## src/rtl/m5_mig_queue.sv

```systemverilog
// Merges the hot-page and hot-cacheline migration address streams into one tagged request stream.
// Optional build macro M5_MIG_DEDUP_EN drops back-to-back duplicate addresses per source.
module m5_mig_queue #(
  parameter int ADDR_SIZE       = 28,
  parameter int FIFO_DEPTH      = 16,
  parameter int FIFO_DEPTH_BITS = 4,
  parameter int CNT_WIDTH       = 32
) (
  input  logic                       clk,
  input  logic                       rst,
  input  logic                       page_mig_addr_en,
  input  logic [ADDR_SIZE-1:0]       page_mig_addr,
  output logic                       page_mig_addr_ready,
  input  logic                       cache_mig_addr_en,
  input  logic [ADDR_SIZE-1:0]       cache_mig_addr,
  output logic                       cache_mig_addr_ready,
  output logic                       mig_req_valid,
  output logic [ADDR_SIZE-1:0]       mig_req_addr,
  output logic                       mig_req_is_page,
  input  logic                       mig_req_ready,
  output logic [FIFO_DEPTH_BITS:0]   page_occ,
  output logic [FIFO_DEPTH_BITS:0]   cache_occ,
  output logic [CNT_WIDTH-1:0]       page_acc_cnt,
  output logic [CNT_WIDTH-1:0]       cache_acc_cnt,
  output logic [CNT_WIDTH-1:0]       drop_cnt
);

  // Handshake: a beat transfers on a rising edge where valid (en) and ready are both high;
  // the producer holds valid/data until then, and ready never depends on the same-cycle pop.
  localparam logic [FIFO_DEPTH_BITS:0]   OCC_ONE  = (FIFO_DEPTH_BITS+1)'(1);
  localparam logic [FIFO_DEPTH_BITS:0]   OCC_FULL = (FIFO_DEPTH_BITS+1)'(FIFO_DEPTH);
  localparam logic [FIFO_DEPTH_BITS-1:0] PTR_ONE  = FIFO_DEPTH_BITS'(1);

  logic [ADDR_SIZE-1:0]       page_mem  [FIFO_DEPTH];
  logic [ADDR_SIZE-1:0]       cache_mem [FIFO_DEPTH];
  logic [FIFO_DEPTH_BITS-1:0] page_wr, page_rd, cache_wr, cache_rd;
  logic [FIFO_DEPTH_BITS:0]   page_occ_nxt, cache_occ_nxt;
  logic                       rr;

  logic page_acc, cache_acc, page_dup, cache_dup;
  logic page_push, cache_push, page_pop, cache_pop;
  logic page_ne, cache_ne, load, sel_page;

  function automatic logic [CNT_WIDTH-1:0] sat_inc(input logic [CNT_WIDTH-1:0] cnt,
                                                   input logic [1:0] inc);
    logic [CNT_WIDTH:0] sum;
    sum = {1'b0, cnt} + {{(CNT_WIDTH-1){1'b0}}, inc};
    return sum[CNT_WIDTH] ? '1 : sum[CNT_WIDTH-1:0];
  endfunction

`ifdef M5_MIG_DEDUP_EN
  logic [ADDR_SIZE-1:0] page_last, cache_last;
  logic                 page_last_vld, cache_last_vld;

  assign page_dup  = page_last_vld  && (page_last  == page_mig_addr);
  assign cache_dup = cache_last_vld && (cache_last == cache_mig_addr);

  always_ff @(posedge clk) begin
    if (rst) begin
      page_last      <= '0;
      cache_last     <= '0;
      page_last_vld  <= 1'b0;
      cache_last_vld <= 1'b0;
      drop_cnt       <= '0;
    end else begin
      if (page_push) begin
        page_last     <= page_mig_addr;
        page_last_vld <= 1'b1;
      end
      if (cache_push) begin
        cache_last     <= cache_mig_addr;
        cache_last_vld <= 1'b1;
      end
      if ((page_acc && page_dup) || (cache_acc && cache_dup))
        drop_cnt <= sat_inc(drop_cnt, {page_acc && page_dup && cache_acc && cache_dup,
                                       (page_acc && page_dup) ^ (cache_acc && cache_dup)});
    end
  end
`else
  assign page_dup  = 1'b0;
  assign cache_dup = 1'b0;
  assign drop_cnt  = '0;
`endif

  assign page_acc   = page_mig_addr_en  && page_mig_addr_ready;
  assign cache_acc  = cache_mig_addr_en && cache_mig_addr_ready;
  assign page_push  = page_acc  && !page_dup;
  assign cache_push = cache_acc && !cache_dup;

  assign page_ne   = (page_occ  != '0);
  assign cache_ne  = (cache_occ != '0);
  assign load      = !mig_req_valid || mig_req_ready;
  // With both sources pending rr decides; otherwise whichever one has data wins.
  assign sel_page  = page_ne && (!cache_ne || !rr);
  assign page_pop  = load && sel_page;
  assign cache_pop = load && cache_ne && !sel_page;

  always_comb begin
    page_occ_nxt = page_occ;
    if (page_push && !page_pop)      page_occ_nxt = page_occ + OCC_ONE;
    else if (!page_push && page_pop) page_occ_nxt = page_occ - OCC_ONE;
    cache_occ_nxt = cache_occ;
    if (cache_push && !cache_pop)      cache_occ_nxt = cache_occ + OCC_ONE;
    else if (!cache_push && cache_pop) cache_occ_nxt = cache_occ - OCC_ONE;
  end

  always_ff @(posedge clk) begin
    if (page_push)  page_mem[page_wr]   <= page_mig_addr;
    if (cache_push) cache_mem[cache_wr] <= cache_mig_addr;
  end

  always_ff @(posedge clk) begin
    if (rst) begin
      page_wr              <= '0;
      page_rd              <= '0;
      cache_wr             <= '0;
      cache_rd             <= '0;
      page_occ             <= '0;
      cache_occ            <= '0;
      page_mig_addr_ready  <= 1'b0;
      cache_mig_addr_ready <= 1'b0;
      mig_req_valid        <= 1'b0;
      mig_req_addr         <= '0;
      mig_req_is_page      <= 1'b0;
      rr                   <= 1'b0;
      page_acc_cnt         <= '0;
      cache_acc_cnt        <= '0;
    end else begin
      if (page_push)  page_wr  <= page_wr + PTR_ONE;
      if (page_pop)   page_rd  <= page_rd + PTR_ONE;
      if (cache_push) cache_wr <= cache_wr + PTR_ONE;
      if (cache_pop)  cache_rd <= cache_rd + PTR_ONE;
      page_occ             <= page_occ_nxt;
      cache_occ            <= cache_occ_nxt;
      page_mig_addr_ready  <= (page_occ_nxt  != OCC_FULL);
      cache_mig_addr_ready <= (cache_occ_nxt != OCC_FULL);
      if (page_push)  page_acc_cnt  <= sat_inc(page_acc_cnt, 2'd1);
      if (cache_push) cache_acc_cnt <= sat_inc(cache_acc_cnt, 2'd1);
      // Serving page hands priority to cache next time, and vice versa.
      if (load) begin
        if (page_pop) begin
          mig_req_valid   <= 1'b1;
          mig_req_addr    <= page_mem[page_rd];
          mig_req_is_page <= 1'b1;
          rr              <= 1'b1;
        end else if (cache_pop) begin
          mig_req_valid   <= 1'b1;
          mig_req_addr    <= cache_mem[cache_rd];
          mig_req_is_page <= 1'b0;
          rr              <= 1'b0;
        end else begin
          mig_req_valid   <= 1'b0;
        end
      end
    end
  end

endmodule

```

## config.mk

```make
export PLATFORM = asap7
export DESIGN_NAME = m5_mig_queue
export DESIGN_NICKNAME = d
export VERILOG_FILES = /design/src/rtl/m5_mig_queue.sv
export SDC_FILE = /design/constraint.sdc
export NUM_CORES = 1
export LEC_CHECK = 0
export BUFFER_PORTS_ARGS = -buffer_cell BUFx2_ASAP7_75t_R
export CAP_MARGIN = 0
export CORE_MARGIN = 2
export CORE_UTILIZATION = 30
export CORNER = BC
export DETAILED_ROUTE_END_ITERATION = 10
export GPL_TIMING_DRIVEN = 0
export PLACE_DENSITY = 0.52
export SYNTH_ARGS = -nofsm -noshare
export SYNTH_HDL_FRONTEND = slang
export SYNTH_SLANG_ARGS = --single-unit
```

## constraint.sdc

```tcl
# times in ps, capacitances in fF
create_clock -name clk -period 440 [get_ports clk]
set_input_delay 132 -clock clk [delete_from_list [all_inputs] [get_ports clk]]
set_output_delay 132 -clock clk [all_outputs]
set_load 1 [all_outputs]
```

==> results.md, run 1 <==
- Final Cell Area: 752 um2
- Seq cells post-synth: 1,026
- ratio of routed vias to standard cells: 8.20
- switching power share of the total: 30.0%
- wire length per cell: 3.56 um
- result of the run: finished, final reports clean
- Post-Route Setup TNS: 0 ps
- number of antenna cells inserted: 0
- vias post-DR: 51,800
- remaining global-route overflow: 0
- worst skew pair latency: 87 ps
- type of the tightest min-delay check: reg2reg
- fin nets: 5,900
- logic depth of the worst register-to-register path: 9
- start point of the worst hold path: cache_acc_cnt[31]$_SDFFE_PP0P_
- largest net degree at the start of global routing: 25
- Sw Pwr: 0.00328 W
- die span in x: 52.1 um
- y dimension of the die: 52.1 um
- number of standard cells after synthesis: 5,584
- share of power burned in combinational logic: 29.5%
- start point of the critical path: cache_occ[0]$_SDFF_PP0_
- CP Capture Type: output port
- portion of total power attributed to the clock network: 31.2%
- Period minus WS final: 328 ps
- total count of max-transition violations in the final report: 0
- post-synth top area share: 43.1%
- worst flop-to-flop path endpoint: mig_req_addr[20]$_SDFFE_PP0P_
- post-layout power: 0.0109 W
- leading cell type in the layout, fill and taps excluded: DFFHQNx1
- largest fanout on the critical path: 10
- total DRC errors in the routed layout: 0
- reg-to-reg slack, setup: 131 ps
- number of CTS-inserted buffers: 56
- arrival time worst endpoint: 196 ps
- share of the cycle needed by the critical path after routing: 74.4%
- via count of the first global-routing pass: 44,000
- hold bufs inserted after CTS: 0
- first-pass GRT wire length: 30,600 um
- number of detailed-route iterations in the first pass: 4
- power density over the cells: 14,500 mW/mm2
- wirelength, routed: 22,500 um
- commonest cells after routing, fill and taps aside: DFFHQNx1 (1,026), AO21x1 (931), NOR2x1 (869)
- Setup Fix Bufs, Post-CTS: 0
- proportion of layout cells with a drive suffix above 1: 26.5%
- maximum ir drop on the vdd rail: 6.03 mV
- Distinct cells, synth: 37
- clock tree skew after final layout: 15.7 ps
- Worst Hold Depth: 1
- number of instances resized during post-cts repair: 0
- Placement Rows: 177
- Clock Pin Slew Worst Setup and Hold Paths: 15 ps
- timing-limited maximum frequency: 3.05 GHz
- max-cap violation count: 0
- end point of the most critical hold path: cache_acc_cnt[31]$_SDFFE_PP0P_
- sequential cell area fraction in the yosys report: 43.1%
- Die Area: 0.00271 mm2
- remaining antenna violation count after routing: 0
- largest area contributor in the netlist: DFFHQNx1
- worst path required time: 308 ps
- count of final hold-check violations: 0
- portion of total power attributed to sequential cells: 39.3%
- buffer levels on the longest clock path: 3
- number of DRC markers after the initial detailed-route iteration: 1,052
- root buffer selected by CTS: BUFx16f
- Clock H-tree levels: 2
- Placeable Area: 0.00229 mm2
- Cell Area, Placed: 720 um2
- per-instance average area after synthesis: 0.124 um2
- weighted congestion reported at the end of routability-driven placement: 0.601
- final count of negative-setup-slack endpoints: 0
- clock tree from TritonCTS: done
- slew of the pin with the lowest slew margin: 87.8 ps
- total global routing track utilization: 9.47%
- normalized max-slew margin: 72.5%
- Syn-to-layout area delta: 8.43%
- internal portion of total power: 0.00763 W
- post-DP HPWL: 16,800 um
- static leakage: 504 nW
- cell types occupying the most area after synthesis: DFFHQNx1 (43%), AO21x1 (12%), NOR2x1 (11%)
- Synthesis Warnings: 1
- total standard cell area after synthesis: 694 um2
- setup repair after global routing missed its margin: no
- CP Launch Type: register
- class of the most critical setup path: reg2out
- clk sink count: 1,026
- I/O pin count: 199
- port buffer count: 166
- initial core utilization: 30.2%
==> synth_stat cells <==
cell type  number
AND4x1          9
XNOR2x1         3
BUFx6f          2
OA31x2          1
BUFx4           1
BUFx3           3
NAND3x1         2
AO21x1        931
AOI21x1        20
AND3x1         82
NOR2x1        869
OR5x1          16
AO221x1        11
OA33x2         10
OR4x2           4
XNOR2x2        54
DFFHQNx1     1026
OR3x1         210
INVx1         531
AOI211x1        3
TIELOx1         1
OA211x2       443
AO222x2         9
NAND2x1       469
AND2x2         88
OR2x4           1
OR3x2           4
NOR3x1          2
XOR2x2          2
OR4x1          33
OR3x4           4
BUFx2         497
OA222x2         2
OAI21x1        61
AND5x1         11
OR2x2          29
OA21x2        140
==> cell type report <==
type                       instances  area (um2)
buffer                           503        36.9
clock buffer                      87        29.7
clock inverter                    14        2.45
fill                           10900        1540
inverter                         531        23.2
multi-input combinational       3523         335
sequential                      1026         299
tap                              443        12.9
tie                               32        1.40
timing repair buffer             166        12.1
==> logic make-up (layout without fill, tap and decap cells) <==
| kind of cell | count (synthesis) | count (layout) | share of synthesized area, % |
|---|---|---|---|
| DFF | 1026 | 1026 | 43.1 |
| other | 1 | 32 | 0.00630 |
| buffers and inverters | 1034 | 1301 | 8.66 |
| AOI/OAI and AO/OA | 1631 | 1631 | 23.4 |
| xor gates and xnor gates | 59 | 59 | 1.37 |
| and+or+nand+nor | 1833 | 1833 | 23.4 |
==> stage by stage <==
step	setup slack, ps	cells	util (%)	hold slack (ps)
after floorplan	132	5615	-	36.9
after global placement	81.3	6224	31.4	38.3
after detailed placement	79.4	6224	31.4	38.8
after CTS	94.9	6325	32.8	39.2
after global routing	95.5	6325	32.8	41.2
final	112	6325	32.8	39.1
==> metal layers <==
metal,vias to the layer above,wire (um),GRT usage (%)
M3,2708,11400,20.6
M4,361,1560,1.77
M7,-,0,0
M1,18900,-,-
M5,0,715,2.04
M6,0,0,0
M2,29900,8820,21.3
==> critical path: stages, from the launching register on <==
cell and delay [ps]:
DFFHQNx1 50, BUFx2 30, INVx1 17, BUFx2 19
==> worst max path at each step <==
| stage | endpoint |
|---|---|
| finish | cache_occ[0] |
| floorplan | page_acc_cnt[26]$_SDFFE_PP0P_ |
| global placement | page_mem[3][24]$_DFFE_PP_ |
| global route | cache_occ[0] |
| CTS | cache_occ[0] |
| detailed placement | page_mem[3][24]$_DFFE_PP_ |
==> registers in the layout, indices dropped and copies added (netlist names), named ones only <==
signal,flops
cache_wr,4
cache_rd,4
mig_req_addr,28
page_mem,448
page_wr,4
page_occ,5
page_mig_addr_ready,1
cache_acc_cnt,32
cache_mem,448
page_acc_cnt,32
page_rd,4
mig_req_is_page,1
cache_occ,5
cache_mig_addr_ready,1
mig_req_valid,1
==> power groups by stage <==
stage	clock network, W	registers (W)	logic [W]
finish	0.00341	0.00428	0.00321
CTS	0.00342	0.00429	0.00321
detailed placement	0	0.00441	0.00320
global placement	0	0.00441	0.00319
global route	0.00352	0.00429	0.00332
floorplan	0	0.00439	0.00248
No activity file was read; power rests on OpenSTA's default activity.
==> run 2: changes to the inputs <==
Settings changed: PLACE_DENSITY 0.52 to 0.53.
Clock period 440 ps to 300 ps, I/O delays scaled along.
==> run 2 against run 1 <==
Effect of this change: the flow now finishes with violations (negative setup slack); hold slack lost 11 ps; critical path depth grew 7; final cell count is essentially flat; final area shrank 0.12%; setup slack lost 110 ps; combinational power grew 47%; largest power group unchanged; highest routed layer is now M7.
==> results.md, run 2 (same netlist as run 1, synthesis figures left out) <==
- result of the run: finished with violations, was finished, final reports clean
- violated checks: negative setup slack
- worst flop-to-flop path endpoint: mig_req_addr[16]$_SDFFE_PP0P_, was mig_req_addr[20]$_SDFFE_PP0P_
- share of the cycle needed by the critical path after routing: 101%
- root buffer selected by CTS: BUFx16f, unchanged
- Die Area: 0.00271 mm2, unchanged
- Cell Area, Placed: 720 um2, unchanged
- area taken by multi-input logic gates: 335 um2, unchanged
- worst setup margin: -1.70 ps, was 112 ps
- total DRC errors in the routed layout: 0, unchanged
- number of antenna cells inserted: 0, unchanged
- slew of the pin with the lowest slew margin: 84.7 ps, was 87.8 ps
- number of CTS-inserted buffers: 54, was 56
- Clock Pin Slew Worst Setup and Hold Paths: 17 ps, was 15 ps
- CP peak stage delay: 37 ps, was 50 ps
- Post-Route Setup TNS: -1.70 ps, was 0 ps
- wire length the detailed router placed on M2: 8830 um, was 8820 um
- remaining global-route overflow: 0, unchanged
- largest net degree at the start of global routing: 26, was 25
- CP Launch Type: register, unchanged
- final count of negative-setup-slack endpoints: 1, was 0
- port buffer count: 166, unchanged
- utilization after layout: 32.8%, about the same
- biggest registers after layout: cache_mem (448), page_mem (448), unchanged
- reg-to-reg slack, setup: -2 ps, was 131 ps
- clock tree from TritonCTS: done, unchanged
- buffer levels on the longest clock path: 3, unchanged
- number of stages on the worst setup path: 10, was 3
- CP Capture Point: mig_req_addr[16]$_SDFFE_PP0P_, was cache_occ[0]
- vias post-DR: 52,200, was 51,800
- post-DP HPWL: 16,700 um, was 16,800 um
- weighted congestion reported at the end of routability-driven placement: 0.614, was 0.601
- static leakage: 504 nW, about the same
- total count of max-transition violations in the final report: 0, unchanged
- clk sink count: 1,026, unchanged
- clock tree skew after final layout: 13.0 ps, was 15.7 ps
- I/O pin count: 199, unchanged
- proportion of layout cells with a drive suffix above 1: 26.5%, about the same
- initial core utilization: 30.2%, unchanged
- max-cap violation count: 0, unchanged
- Critical Path Slowest Stage Cell: BUFx2, was DFFHQNx1
- wire length per cell: 3.54 um, was 3.56 um
- number of detailed-route iterations in the first pass: 4, unchanged
- normalized max-slew margin: 73.5%, was 72.5%
- Clock H-tree levels: 2, unchanged
- Period minus WS final: 302 ps
- area occupied by registers: 299 um2, unchanged
- number of DRC markers after the initial detailed-route iteration: 1,187, was 1,052
- kind of cell adding the most delay to the critical path: buffers and inverters, unchanged
- number of buffers and inverters on the critical path: 5, was 3
- first-pass GRT wire length: 30,400 um, was 30,600 um
- largest fanout on the critical path: 10, unchanged
- Detail Route M4 WL: 1590 um, was 1560 um
- type of the tightest min-delay check: in2reg, was reg2reg
- Placement Rows: 177, unchanged
- die span in x: 52.1 um, unchanged
- via count of the first global-routing pass: 44,000, about the same
- CP Capture Type: register, was output port
- setup repair after global routing missed its margin: no, unchanged
- timing-limited maximum frequency: 3.31 GHz
- maximum ir drop on the vdd rail: 11.1 mV, was 6.03 mV
- remaining antenna violation count after routing: 0, unchanged
- commonest cells after routing, fill and taps aside: DFFHQNx1 (1,026), AO21x1 (931), NOR2x1 (869), unchanged
- cells traversed along the worst timing path: BUFx2 > INVx1 > BUFx2 > BUFx2 > BUFx2 > OAI21x1 > AO21x1 > OA21x2 > AO21x1 > AO222x2, was BUFx2 > INVx1 > BUFx2
- total global routing track utilization: 9.41%, was 9.47%
- worst hold margin: 28.1 ps, was 39.1 ps
- wirelength, routed: 22,400 um, was 22,500 um
- most used cell along the critical path: BUFx2, unchanged
- leading cell type in the layout, fill and taps excluded: DFFHQNx1, unchanged
- ratio of routed vias to standard cells: 8.26, was 8.20
- post-layout power: 0.0159 W, was 0.0109 W
- Detail Route M3 WL: 11,300 um, was 11,400 um
- arrival time worst endpoint: 379 ps, was 196 ps
- Placeable Area: 0.00229 mm2, unchanged
- Final Cell Area: 751 um2, was 752 um2
- y dimension of the die: 52.1 um, unchanged
- class of the most critical setup path: reg2reg, was reg2out
- fin nets: 5,898, was 5,900
- worst path required time: 377 ps, was 308 ps
- power density over the cells: 21,200 mW/mm2, was 14,500 mW/mm2
- logic depth of the worst register-to-register path: 10, was 9
- hold bufs inserted after CTS: 0, unchanged
- count of final hold-check violations: 0, unchanged
- fill count: 10,700, was 10,900
- Setup Fix Bufs, Post-CTS: 0, unchanged
- Syn-to-layout area delta: 8.30%, was 8.43%
- worst skew pair latency: 85 ps, was 87 ps
==> run 2: changes by cell type in the layout (fill, tap and decap cells not counted), sizes merged <==
cell / change
CKINVDC: -3
BUF: -4
INV: +3
==> run 2: worst reg2reg max path: cells and delay by family (launching register included) <==
| kind | cells | stage delay, ps |
|---|---|---|
| compound gates | 5 | 109 |
| buf+inv | 5 | 154 |
| flops | 1 | 35 |
==> run 2: metrics by stage <==
| step | setup slack (ps) | instances |
|---|---|---|
| 2_1_floorplan | 34.3 | 5615 |
| 3_3_place_gp | -12.7 | 6224 |
| 3_5_place_dp | -14.7 | 6224 |
| 4_1_cts | 1.11 | 6321 |
| 5_1_grt | 0.0157 | 6321 |
| 6_report | -1.70 | 6321 |
==> run 2: layout make-up <==
cell class / count / share of cell area (%)
inverter: 531 / 3.09
sequential: 1026 / 39.8
tie: 32 / 0.186
timing repair buffer: 166 / 1.61
multi-input combinational: 3523 / 44.5
clock buffer: 83 / 3.93
clock inverter: 14 / 0.200
tap: 443 / 1.72
buffer: 503 / 4.93
==> run 2: how the worst min path moves through the flow <==
| stage | startpoint | endpoint | slack [ps] | cells after the start |
|---|---|---|---|---|
| after global routing | page_mig_addr[19] | page_mem[11][19]$_DFFE_PP_ | 20 | 2 |
| after CTS | page_mig_addr[24] | page_mem[11][24]$_DFFE_PP_ | 8 | 2 |
| after global placement | cache_acc_cnt[31]$_SDFFE_PP0P_ | cache_acc_cnt[31]$_SDFFE_PP0P_ | 38 | 1 |
| final | page_mig_addr[19] | page_mem[11][19]$_DFFE_PP_ | 28 | 2 |
| after floorplan | cache_acc_cnt[31]$_SDFFE_PP0P_ | cache_acc_cnt[31]$_SDFFE_PP0P_ | 37 | 1 |
| after detailed placement | cache_acc_cnt[31]$_SDFFE_PP0P_ | cache_acc_cnt[31]$_SDFFE_PP0P_ | 39 | 1 |
==> run 2: power by group <==
group,total (W),internal (W),switching (W)
Combinational,0.00472,0.00227,0.00245
Clock,0.00493,0.00297,0.00196
Sequential,0.00628,0.00593,0.000350
Total,0.0159,0.0112,0.00476
==> run 2: routing by layer <==
layer	track usage, %	part of all wire [%]
M2	21.5	39
M3	20.3	50
M4	1.61	7.1
M5	1.79	2.9
M6	0	0
M7	0.0870	0.11
==> run 2: timing repair <==
action	in CTS	in global routing
gates cloned	0	0
pin swaps	0	0
resized for setup	4	6
endpoints found under the setup margin	8	10
==> run 3: changes to the inputs <==
Settings changed: PLACE_DENSITY 0.53 to 0.52.
Clock period 300 ps to 285 ps, I/O delays scaled along.
==> run 3 against run 2 <==
Effect of this change: the run still ends with negative setup slack unresolved; count of clock-buffer cells in the layout rose by 4; die area did not move; clock skew rose by 1.6 ps; setup slack improved by 0.73 ps; non-clock buffer count fell by 1; first-iteration DRC count fell by 5.7%; sequential power rose by 5.3%; hold slack got worse by 8.4 ps; final area rose by 0.20%; clock power rose by 6.7%; sequential cell count did not move; critical path type unchanged.
==> results.md, run 3 (same netlist as run 1, synthesis figures left out) <==
- result of the run: finished with violations, unchanged
- violated checks: negative setup slack, unchanged
- Post-Route Setup TNS: -0.974 ps, was -1.70 ps
- clock tree skew after final layout: 14.6 ps, was 13.0 ps
- worst path required time: 361 ps, was 377 ps
- I/O pin count: 199, unchanged
- worst setup margin: -0.974 ps, was -1.70 ps
- Placeable Area: 0.00229 mm2, unchanged
- worst skew pair latency: 85 ps, about the same
- Cell Area, Placed: 720 um2, unchanged
- Die Area: 0.00271 mm2, unchanged
- Final Cell Area: 753 um2, was 751 um2
- GR M3 Demand/Resource: 20.6%, was 20.3%
- Clock H-tree levels: 2, unchanged
- first-pass GRT wire length: 30,600 um, was 30,400 um
- CP Capture Type: register, unchanged
- proportion of layout cells with a drive suffix above 1: 26.6%, was 26.5%
- power density over the cells: 22,400 mW/mm2, was 21,200 mW/mm2
- number of detailed-route iterations in the first pass: 4, unchanged
- ratio of routed vias to standard cells: 8.14, was 8.26
- total count of max-transition violations in the final report: 0, unchanged
- post-DP HPWL: 16,800 um, was 16,700 um
- number of CTS-inserted buffers: 56, was 54
- clk sink count: 1,026, unchanged
- initial core utilization: 30.2%, unchanged
- biggest registers after layout: cache_mem (448), page_mem (448), unchanged
- root buffer selected by CTS: BUFx16f, unchanged
- Syn-to-layout area delta: 8.51%, was 8.30%
- die span in x: 52.1 um, unchanged
- weighted congestion reported at the end of routability-driven placement: 0.601, was 0.614
- setup repair after global routing missed its margin: no, unchanged
- maximum ir drop on the vdd rail: 9.31 mV, was 11.1 mV
- share of the cycle needed by the critical path after routing: 100%, was 101%
- type of the tightest min-delay check: in2reg, unchanged
- Clock Pin Slew Worst Setup and Hold Paths: 22 ps, was 17 ps
- Top Usage Layer GRT: M2, unchanged
- via count of the first global-routing pass: 44,000, about the same
- worst flop-to-flop path endpoint: mig_req_addr[20]$_SDFFE_PP0P_, was mig_req_addr[16]$_SDFFE_PP0P_
- Period minus WS final: 286 ps, was 302 ps
- remaining global-route overflow: 0, unchanged
- largest net degree at the start of global routing: 25, was 26
- reg-to-reg slack, setup: -1 ps, was -2 ps
- largest fanout on the critical path: 10, unchanged
- total global routing track utilization: 9.47%, was 9.41%
- DP Cell Count: 6,224, unchanged
- number of stages on the worst setup path: 8, was 10
- slew of the pin with the lowest slew margin: 107 ps, was 84.7 ps
- arrival time worst endpoint: 362 ps, was 379 ps
- utilization after layout: 32.8%, about the same
- static leakage: 505 nW, was 504 nW
- vias post-DR: 51,500, was 52,200
- M4 GRT Util: 1.77%, was 1.61%
- buffer levels on the longest clock path: 3, unchanged
- number of buffers and inverters on the critical path: 3, was 5
- fin nets: 5,899, was 5,898
- leading cell type in the layout, fill and taps excluded: DFFHQNx1, unchanged
- logic depth of the worst register-to-register path: 8, was 10
- remaining antenna violation count after routing: 0, unchanged
- M2 capacity usage during global routing: 21.3%, was 21.5%
- final count of negative-setup-slack endpoints: 1, unchanged
- total DRC errors in the routed layout: 0, unchanged
- most used cell along the critical path: BUFx2, unchanged
- wirelength, routed: 22,500 um, was 22,400 um
- cells traversed along the worst timing path: BUFx2 > BUFx2 > BUFx2 > OA211x2 > OR3x1 > OA211x2 > AO21x1 > AO222x2, was BUFx2 > INVx1 > BUFx2 > BUFx2 > BUFx2 > OAI21x1 > AO21x1 > OA21x2 > AO21x1 > AO222x2
- port buffer count: 166, unchanged
- Worst Hold Depth: 2, unchanged
- max-cap violation count: 0, unchanged
- Critical Path Slowest Stage Cell: DFFHQNx1, was BUFx2
- kind of cell adding the most delay to the critical path: compound AO/OA/AOI/OAI gates, was buffers and inverters
- normalized max-slew margin: 66.6%, was 73.5%
- class of the most critical setup path: reg2reg, unchanged
- CP peak stage delay: 35 ps, was 37 ps
- timing-limited maximum frequency: 3.50 GHz, was 3.31 GHz
- start point of the worst hold path: cache_mig_addr[9], was page_mig_addr[19]
- Placement Rows: 177, unchanged
- final cell count without fillers: 6,324, was 6,321
- y dimension of the die: 52.1 um, unchanged
- number of DRC markers after the initial detailed-route iteration: 1,119, was 1,187
- commonest cells after routing, fill and taps aside: DFFHQNx1 (1,025), AO21x1 (931), NOR2x1 (869), was DFFHQNx1 (1,026), AO21x1 (931), NOR2x1 (869)
- count of final hold-check violations: 0, unchanged
- Worst Setup Slack post-DPL: -29.1 ps, was -14.7 ps
- clock tree from TritonCTS: done, unchanged
- end point of the most critical hold path: cache_mem[15][9]$_DFFE_PP_, was page_mem[11][19]$_DFFE_PP_
- number of antenna cells inserted: 0, unchanged
- wire length per cell: 3.56 um, was 3.54 um
- CP Launch Type: register, unchanged
==> run 3: power breakdown <==
group	total, W	internal [W]	switching (W)	leakage, nW
logic	0.00499	0.00240	0.00259	336
registers	0.00661	0.00625	0.000364	138
clock network	0.00526	0.00315	0.00212	31.6
total	0.0169	0.0118	0.00507	505
==> run 3: repair_timing <==
action | in CTS | in global routing
setup buffers | 1 | 0
resized for setup | 14 | 23
pin swaps | 0 | 2
endpoints found under the setup margin | 67 | 42
cloned | 0 | 0
hold buffers | 0 | 0
==> run 3: worst max path at each step <==
stage                                               start                            end  slack (ps)
after floorplan                          page_mig_addr_en  page_acc_cnt[26]$_SDFFE_PP0P_          24
after global placement                   page_mig_addr_en      page_mem[3][24]$_DFFE_PP_         -27
after detailed placement                 page_mig_addr_en      page_mem[3][24]$_DFFE_PP_         -29
after CTS                                        register  mig_req_addr[20]$_SDFFE_PP0P_          -6
after global routing      cache_mig_addr_ready$_SDFF_PP0_    cache_mem[11][11]$_DFFE_PP_         0.1
final                                            register  mig_req_addr[20]$_SDFFE_PP0P_          -1
==> run 3: final cells by class <==
| type | instances | area, um2 |
|---|---|---|
| fillers | 10900 | 1540 |
| multi-input cells | 3523 | 335 |
| flip-flops and latches | 1026 | 299 |
| plain buffers | 501 | 37.3 |
| clock buffers | 87 | 29.7 |
| inverters | 531 | 23.3 |
| well taps | 443 | 12.9 |
| repair buffers | 167 | 12.2 |
| clock inverters | 14 | 2.45 |
| tie cells | 32 | 1.40 |
==> run 3: metal layers <==
metal	vias to the layer above	wire, um
M7	-	0
M4	353	1520
M2	29700	8860
M1	18900	-
M3	2600	11400
M6	0	0
M5	2	711
==> run 3: per-stage QoR <==
stage / total power (W) / hold slack (ps)
floorplan: 0.0106 / 36.9
global placement: 0.0117 / 38.3
detailed placement: 0.0117 / 38.8
CTS: 0.0169 / 4.52
global route: 0.0172 / 12.8
finish: 0.0169 / 19.7
